--- src/rtl/coef_high_mult.sv ---
// High-band coefficient multiplier: 16-tap sample delay line scaled by 8-bit
// coefficient magnitudes through one shared multiplier. Optional: COEF_HIGH_OVERRUN_EN.
module coef_high_mult (
  input  logic        clk,
  input  logic        rst_n,
  input  logic [15:0] sample_in,
  input  logic        sample_rdy,
  input  logic        coe_we,
  input  logic [3:0]  coe_addr,
  input  logic [7:0]  coe_data,
  output logic [16:0] outHIGH0,
  output logic [16:0] outHIGH1,
  output logic [16:0] outHIGH2,
  output logic [16:0] outHIGH3,
  output logic [16:0] outHIGH4,
  output logic [16:0] outHIGH5,
  output logic [16:0] outHIGH6,
  output logic [16:0] outHIGH7,
  output logic [16:0] outHIGH8,
  output logic [16:0] outHIGH9,
  output logic [16:0] outHIGH10,
  output logic [16:0] outHIGH11,
  output logic [16:0] outHIGH12,
  output logic [16:0] outHIGH13,
  output logic [16:0] outHIGH14,
  output logic [16:0] outHIGH15,
  output logic        RDYcoeHigh,
  output logic        busy,
`ifdef COEF_HIGH_OVERRUN_EN
  output logic        overrun,
`endif
  output logic [1:0]  state_dbg
);

  // Handshake: sample_rdy is a one-cycle strobe taken only in IDLE (never
  // back-pressured, dropped while busy); RDYcoeHigh is a one-cycle strobe
  // marking all sixteen products valid, with no ready from downstream.

  typedef enum logic [1:0] {
    IDLE  = 2'd0,
    SHIFT = 2'd1,
    MAC   = 2'd2,
    DONE  = 2'd3
  } state_t;

  state_t      state_q, state_d;
  logic [15:0] sample_q, sample_d;
  logic [3:0]  idx_q, idx_d;
  logic [15:0] taps_q [16];
  logic [15:0] taps_d [16];
  logic [7:0]  coef_q [16];
  logic [7:0]  coef_d [16];
  logic [16:0] out_q  [16];
  logic [16:0] out_d  [16];

  logic [23:0] mac_full;
  logic [16:0] mac_prod;

  // 65535*255 fits in 24 bits; dropping the 7 fraction bits leaves 17.
  assign mac_full = {8'd0, taps_q[idx_q]} * {16'd0, coef_q[idx_q]};
  assign mac_prod = 17'(mac_full >> 7);

  always_comb begin
    state_d  = state_q;
    sample_d = sample_q;
    idx_d    = idx_q;
    taps_d   = taps_q;
    coef_d   = coef_q;
    out_d    = out_q;

    if ((state_q == IDLE) && coe_we) begin
      coef_d[coe_addr] = coe_data;
    end

    case (state_q)
      IDLE: begin
        if (sample_rdy) begin
          sample_d = sample_in;
          state_d  = SHIFT;
        end
      end
      SHIFT: begin
        for (int k = 1; k < 16; k++) begin
          taps_d[k] = taps_q[k-1];
        end
        taps_d[0] = sample_q;
        idx_d     = 4'd0;
        state_d   = MAC;
      end
      MAC: begin
        out_d[idx_q] = mac_prod;
        idx_d        = idx_q + 4'd1;
        if (idx_q == 4'd15) begin
          state_d = DONE;
        end
      end
      DONE: begin
        state_d = IDLE;
      end
      default: begin
        state_d = IDLE;
      end
    endcase
  end

  always_ff @(posedge clk) begin
    if (!rst_n) begin
      state_q  <= IDLE;
      sample_q <= '0;
      idx_q    <= '0;
      for (int k = 0; k < 16; k++) begin
        taps_q[k] <= '0;
        coef_q[k] <= 8'd128;
        out_q[k]  <= '0;
      end
    end else begin
      state_q  <= state_d;
      sample_q <= sample_d;
      idx_q    <= idx_d;
      taps_q   <= taps_d;
      coef_q   <= coef_d;
      out_q    <= out_d;
    end
  end

`ifdef COEF_HIGH_OVERRUN_EN
  logic overrun_q, overrun_d;

  // Clear code is a zero written to coefficient 15 while idle.
  always_comb begin
    overrun_d = overrun_q;
    if ((state_q != IDLE) && sample_rdy) begin
      overrun_d = 1'b1;
    end else if ((state_q == IDLE) && coe_we && (coe_addr == 4'd15) && (coe_data == 8'd0)) begin
      overrun_d = 1'b0;
    end
  end

  always_ff @(posedge clk) begin
    if (!rst_n) begin
      overrun_q <= 1'b0;
    end else begin
      overrun_q <= overrun_d;
    end
  end

  assign overrun = overrun_q;
`endif

  assign RDYcoeHigh = (state_q == DONE);
  assign busy       = (state_q != IDLE);
  assign state_dbg  = state_q;

  assign outHIGH0  = out_q[0];
  assign outHIGH1  = out_q[1];
  assign outHIGH2  = out_q[2];
  assign outHIGH3  = out_q[3];
  assign outHIGH4  = out_q[4];
  assign outHIGH5  = out_q[5];
  assign outHIGH6  = out_q[6];
  assign outHIGH7  = out_q[7];
  assign outHIGH8  = out_q[8];
  assign outHIGH9  = out_q[9];
  assign outHIGH10 = out_q[10];
  assign outHIGH11 = out_q[11];
  assign outHIGH12 = out_q[12];
  assign outHIGH13 = out_q[13];
  assign outHIGH14 = out_q[14];
  assign outHIGH15 = out_q[15];

endmodule

--- config.mk ---
export PLATFORM = asap7
export DESIGN_NAME = coef_high_mult
export DESIGN_NICKNAME = d
export VERILOG_FILES = /design/src/rtl/coef_high_mult.sv
export SDC_FILE = /design/constraint.sdc
export NUM_CORES = 2
export LEC_CHECK = 0
export BUFFER_PORTS_ARGS = -buffer_cell BUFx2_ASAP7_75t_R
export CAP_MARGIN = 40
export CORE_AREA = 1.2 1.2 34.7 34.9
export CORNER = TC
export CTS_CLUSTER_DIAMETER = 40
export CTS_CLUSTER_SIZE = 25
export DETAILED_ROUTE_END_ITERATION = 8
export DIE_AREA = 0 0 35.9 36.1
export PLACE_DENSITY_LB_ADDON = 0.1
export SETUP_SLACK_MARGIN = 5.0
export SLEW_MARGIN = 40
export SYNTH_ARGS = -nofsm -noshare
export SYNTH_HDL_FRONTEND = slang
export SYNTH_SLANG_ARGS = --single-unit
--- constraint.sdc ---
# times in ps, capacitances in fF
create_clock -name clk -period 3220 [get_ports clk]
set_input_delay 161 -clock clk [delete_from_list [all_inputs] [get_ports clk]]
set_output_delay 161 -clock clk [all_outputs]
set_load 2 [all_outputs]
==> impl_metrics.json <==
{
  "min_period_ps": 1214,
  "ys_types": 43,
  "worstHoldPathCells": 2,
  "rows": 124,
  "drv_slew": 0,
  "fmax_ghz": 0.824,
  "top_register": "taps_q",
  "synthFlopType": "DFFHQNx1",
  "worstSetupPathType": "reg2reg",
  "hold_start": "taps_q[143]$_SDFFE_PN0P_",
  "ys_ff_latch": 678,
  "die_h_um": 36.1,
  "die_area_sq_um": 1300,
  "ys_async_sr_fraction": 0,
  "clock_sinks": 678,
  "htree_levels": 1,
  "synthCells": 4122,
  "cpMostUsedCell": "MAJx2",
  "peakVddDrop_mv": 0.496,
  "top_regs": "taps_q x256, coef_q x128",
  "outcome": "finished clean",
  "setup_viol": 0,
  "dp_slack_ps": 1943,
  "rrSetupSlack_ps": 2006,
  "r2r-end": "outHIGH7[15]$_SDFFE_PN0P_",
  "ios": 308,
  "finClkSkew_ps": 14.2,
  "wire_per_inst_um": 2.75,
  "cp-start-kind": "flip-flop",
  "seqCellArea_sq_um": 198,
  "synth_seq_area_share": 0.387,
  "end_kind": "flip-flop",
  "die_x_um": 35.9,
  "cts_tree": "done",
  "final-hold-violation-count": 0,
  "post-route-period-util": 0.377,
  "grt_max_degree": 190,
  "vias": 36483,
  "path_max_fanout": 50,
  "dp_hpwl_um": 8020,
  "hold_class": "reg2reg",
  "postCtsHoldBufs": 0,
  "critical_path.max_stage_delay_ps": 111,
  "timing.hold.ws_ps": 65.0,
  "rr_worst_depth": 28,
  "ant_nets": 0,
  "num-fill-cells": 5884,
  "cts_resized": 0,
  "max_cap_violations": 0,
  "antenna-diode-count": 0,
  "clockBufferDepth": 3,
  "place_area_sq_um": 522,
  "cpMaxStageDelayCell": "DFFHQNx3",
  "place.port_buffers": 307,
  "tightest_slew_ps": 176,
  "drive_above_1_share": 0.390,
  "fin_tns_setup_ps": 0,
  "drc": 0,
  "ys_warn_count": 1,
  "wirelength_um": 12300,
  "areaGrowthSynthToFinish_pct": 5.66,
  "grt-ovfl-total": 0,
  "crit_required_ps": 3308,
  "timing.rr.start": "idx_q[1]$_SDFFE_PN0P_",
  "rsz0062_at_grt": "no",
  "dr.first_iter.drc_count": 1152,
  "cts_setup_buffers": 0,
  "grt.total_usage": 0.109,
  "grt_pass1_wl_um": 18300,
  "synth_area_sq_um": 511,
  "cellLeakagePower_nw": 569,
  "place.gp.congestion": 0.570,
  "clkTransAtPathRegs_ps": 20,
  "p_per_area_nw_per_um2": 923,
  "worstHoldEndpoint": "taps_q[127]$_SDFFE_PN0P_",
  "grt_pass1_vias": 31143,
  "clk_latency_ps": 111,
  "cp.arrival_ps": 1302,
  "largest_register_ffs": 256,
  "cts_made_buffers": 31,
  "syn_area_per_cell_sq_um": 0.124,
  "syn_nets": 4229,
  "initial_core_util": 0.457,
  "multi_input_area_sq_um": 257,
  "first_pass_iters": 5,
  "cts_root_buffer": "BUFx8",
  "via_per_inst": 8.12,
  "fin_nets": 4278,
  "core_sq_um": 1120,
  "design_area_sq_um": 540,
  "relSlewSlack": 0.449,
  "layout_setup_ws_ps": 2006
}
==> critical path, delay by kind of cell (launching register included) <==
| family | cells | cell delay, ps |
|---|---|---|
| AO/OA/AOI/OAI | 9 | 312 |
| adder cells (fa/ha/maj) | 9 | 410 |
| buffers and inverters | 7 | 224 |
| AND/OR/NAND/NOR | 3 | 95 |
| flip-flops | 1 | 111 |
==> stage by stage <==
stage / power, W / utilization / instances
2_1_floorplan: 0.000345 / - / 4122
3_3_place_gp: 0.000353 / 0.463 / 4404
3_5_place_dp: 0.000354 / 0.466 / 4430
4_1_cts: 0.000498 / 0.476 / 4474
5_1_grt: 0.000511 / 0.482 / 4493
6_report: 0.000498 / 0.482 / 4493
==> power by group <==
group | total [W] | internal (W) | switching [W]
logic | 0.0000781 | 0.0000331 | 0.0000446
registers | 0.000269 | 0.000262 | 0.00000636
clock network | 0.000151 | 0.0000675 | 0.0000839
total | 0.000498 | 0.000363 | 0.000135
==> placed cells by master (no fill, tap or decap), types with 40 or more instances in the layout <==
cell and n:
OA211x2 714, NAND2x1 528, FAx1 75, OA21x2 193, INVx1 640, AND4x1 40
BUFx2 317, AND2x2 150, AND3x1 57, AO21x1 330, DFFHQNx1 675, OR3x1 78
==> worst max-delay path by stage <==
stage / startpoint / endpoint / slack (ps) / cells after the start
global placement: idx_q[1]$_SDFFE_PN0P_ / outHIGH1[15]$_SDFFE_PN0P_ / 1945 / 26
CTS: idx_q[1]$_SDFFE_PN0P_ / outHIGH7[15]$_SDFFE_PN0P_ / 1941 / 24
global route: idx_q[1]$_SDFFE_PN0P_ / outHIGH3[15]$_SDFFE_PN0P_ / 1962 / 29
finish: idx_q[1]$_SDFFE_PN0P_ / outHIGH7[15]$_SDFFE_PN0P_ / 2006 / 28
floorplan: idx_q[1]$_SDFFE_PN0P_ / outHIGH1[15]$_SDFFE_PN0P_ / 2131 / 32
detailed placement: idx_q[1]$_SDFFE_PN0P_ / outHIGH5[15]$_SDFFE_PN0P_ / 1943 / 24
==> Yosys cell counts, types with 4 or more instances <==
master / instances / area share
AND2x2: 150 / 0.026
AND3x1: 57 / 0.0098
AND3x2: 5 / 0.0010
AND4x1: 40 / 0.0080
AO211x2: 5 / 0.0023
AO21x1: 330 / 0.056
AO221x1: 4 / 0.0011
AOI21x1: 8 / 0.0018
BUFx2: 336 / 0.048
BUFx3: 15 / 0.0026
BUFx6f: 10 / 0.0029
DFFHQNx1: 678 / 0.39
FAx1: 75 / 0.030
INVx1: 641 / 0.055
MAJx2: 29 / 0.0074
NAND2x1: 528 / 0.090
NAND3x1: 10 / 0.0031
NOR2x1: 35 / 0.0060
OA211x2: 714 / 0.16
OA21x2: 193 / 0.039
OA33x2: 10 / 0.0029
OAI21x1: 5 / 0.0011
OAI22x1: 20 / 0.0057
OR2x2: 30 / 0.0051
OR3x1: 78 / 0.013
OR4x1: 35 / 0.0070
XNOR2x2: 32 / 0.010
XOR2x2: 26 / 0.0082
==> cells by family (layout without fill, tap and decap cells) <==
kind of cell / Yosys count / in the layout / synth area share
buffers and inverters: 1007 / 1067 / 0.110
AO/OA/AOI/OAI: 1300 / 1300 / 0.276
flip-flops: 678 / 678 / 0.387
AND/OR/NAND/NOR: 974 / 974 / 0.171
adder cells (fa/ha/maj): 104 / 104 / 0.0374
XOR/XNOR: 59 / 59 / 0.0185
==> area by class of cell <==
cell class                      count  area share
Timing Repair Buffer              381      0.0684
Sequential cell                   678       0.366
Clock buffer                       42      0.0191
Multi-Input combinational cell   2437       0.476
Inverter                          642      0.0521
Clock inverter                      2     0.00108
Tap cell                          311      0.0168
==> metal layers <==
| metal | wire length, um | track usage |
|---|---|---|
| M3 | 5640 | 0.208 |
| M2 | 5230 | 0.280 |
| M7 | 0 | 0 |
| M5 | 230 | 0.0138 |
| M4 | 1250 | 0.0316 |
| M6 | 0 | 0 |
Note: power is estimated with default switching activity, not from simulation.
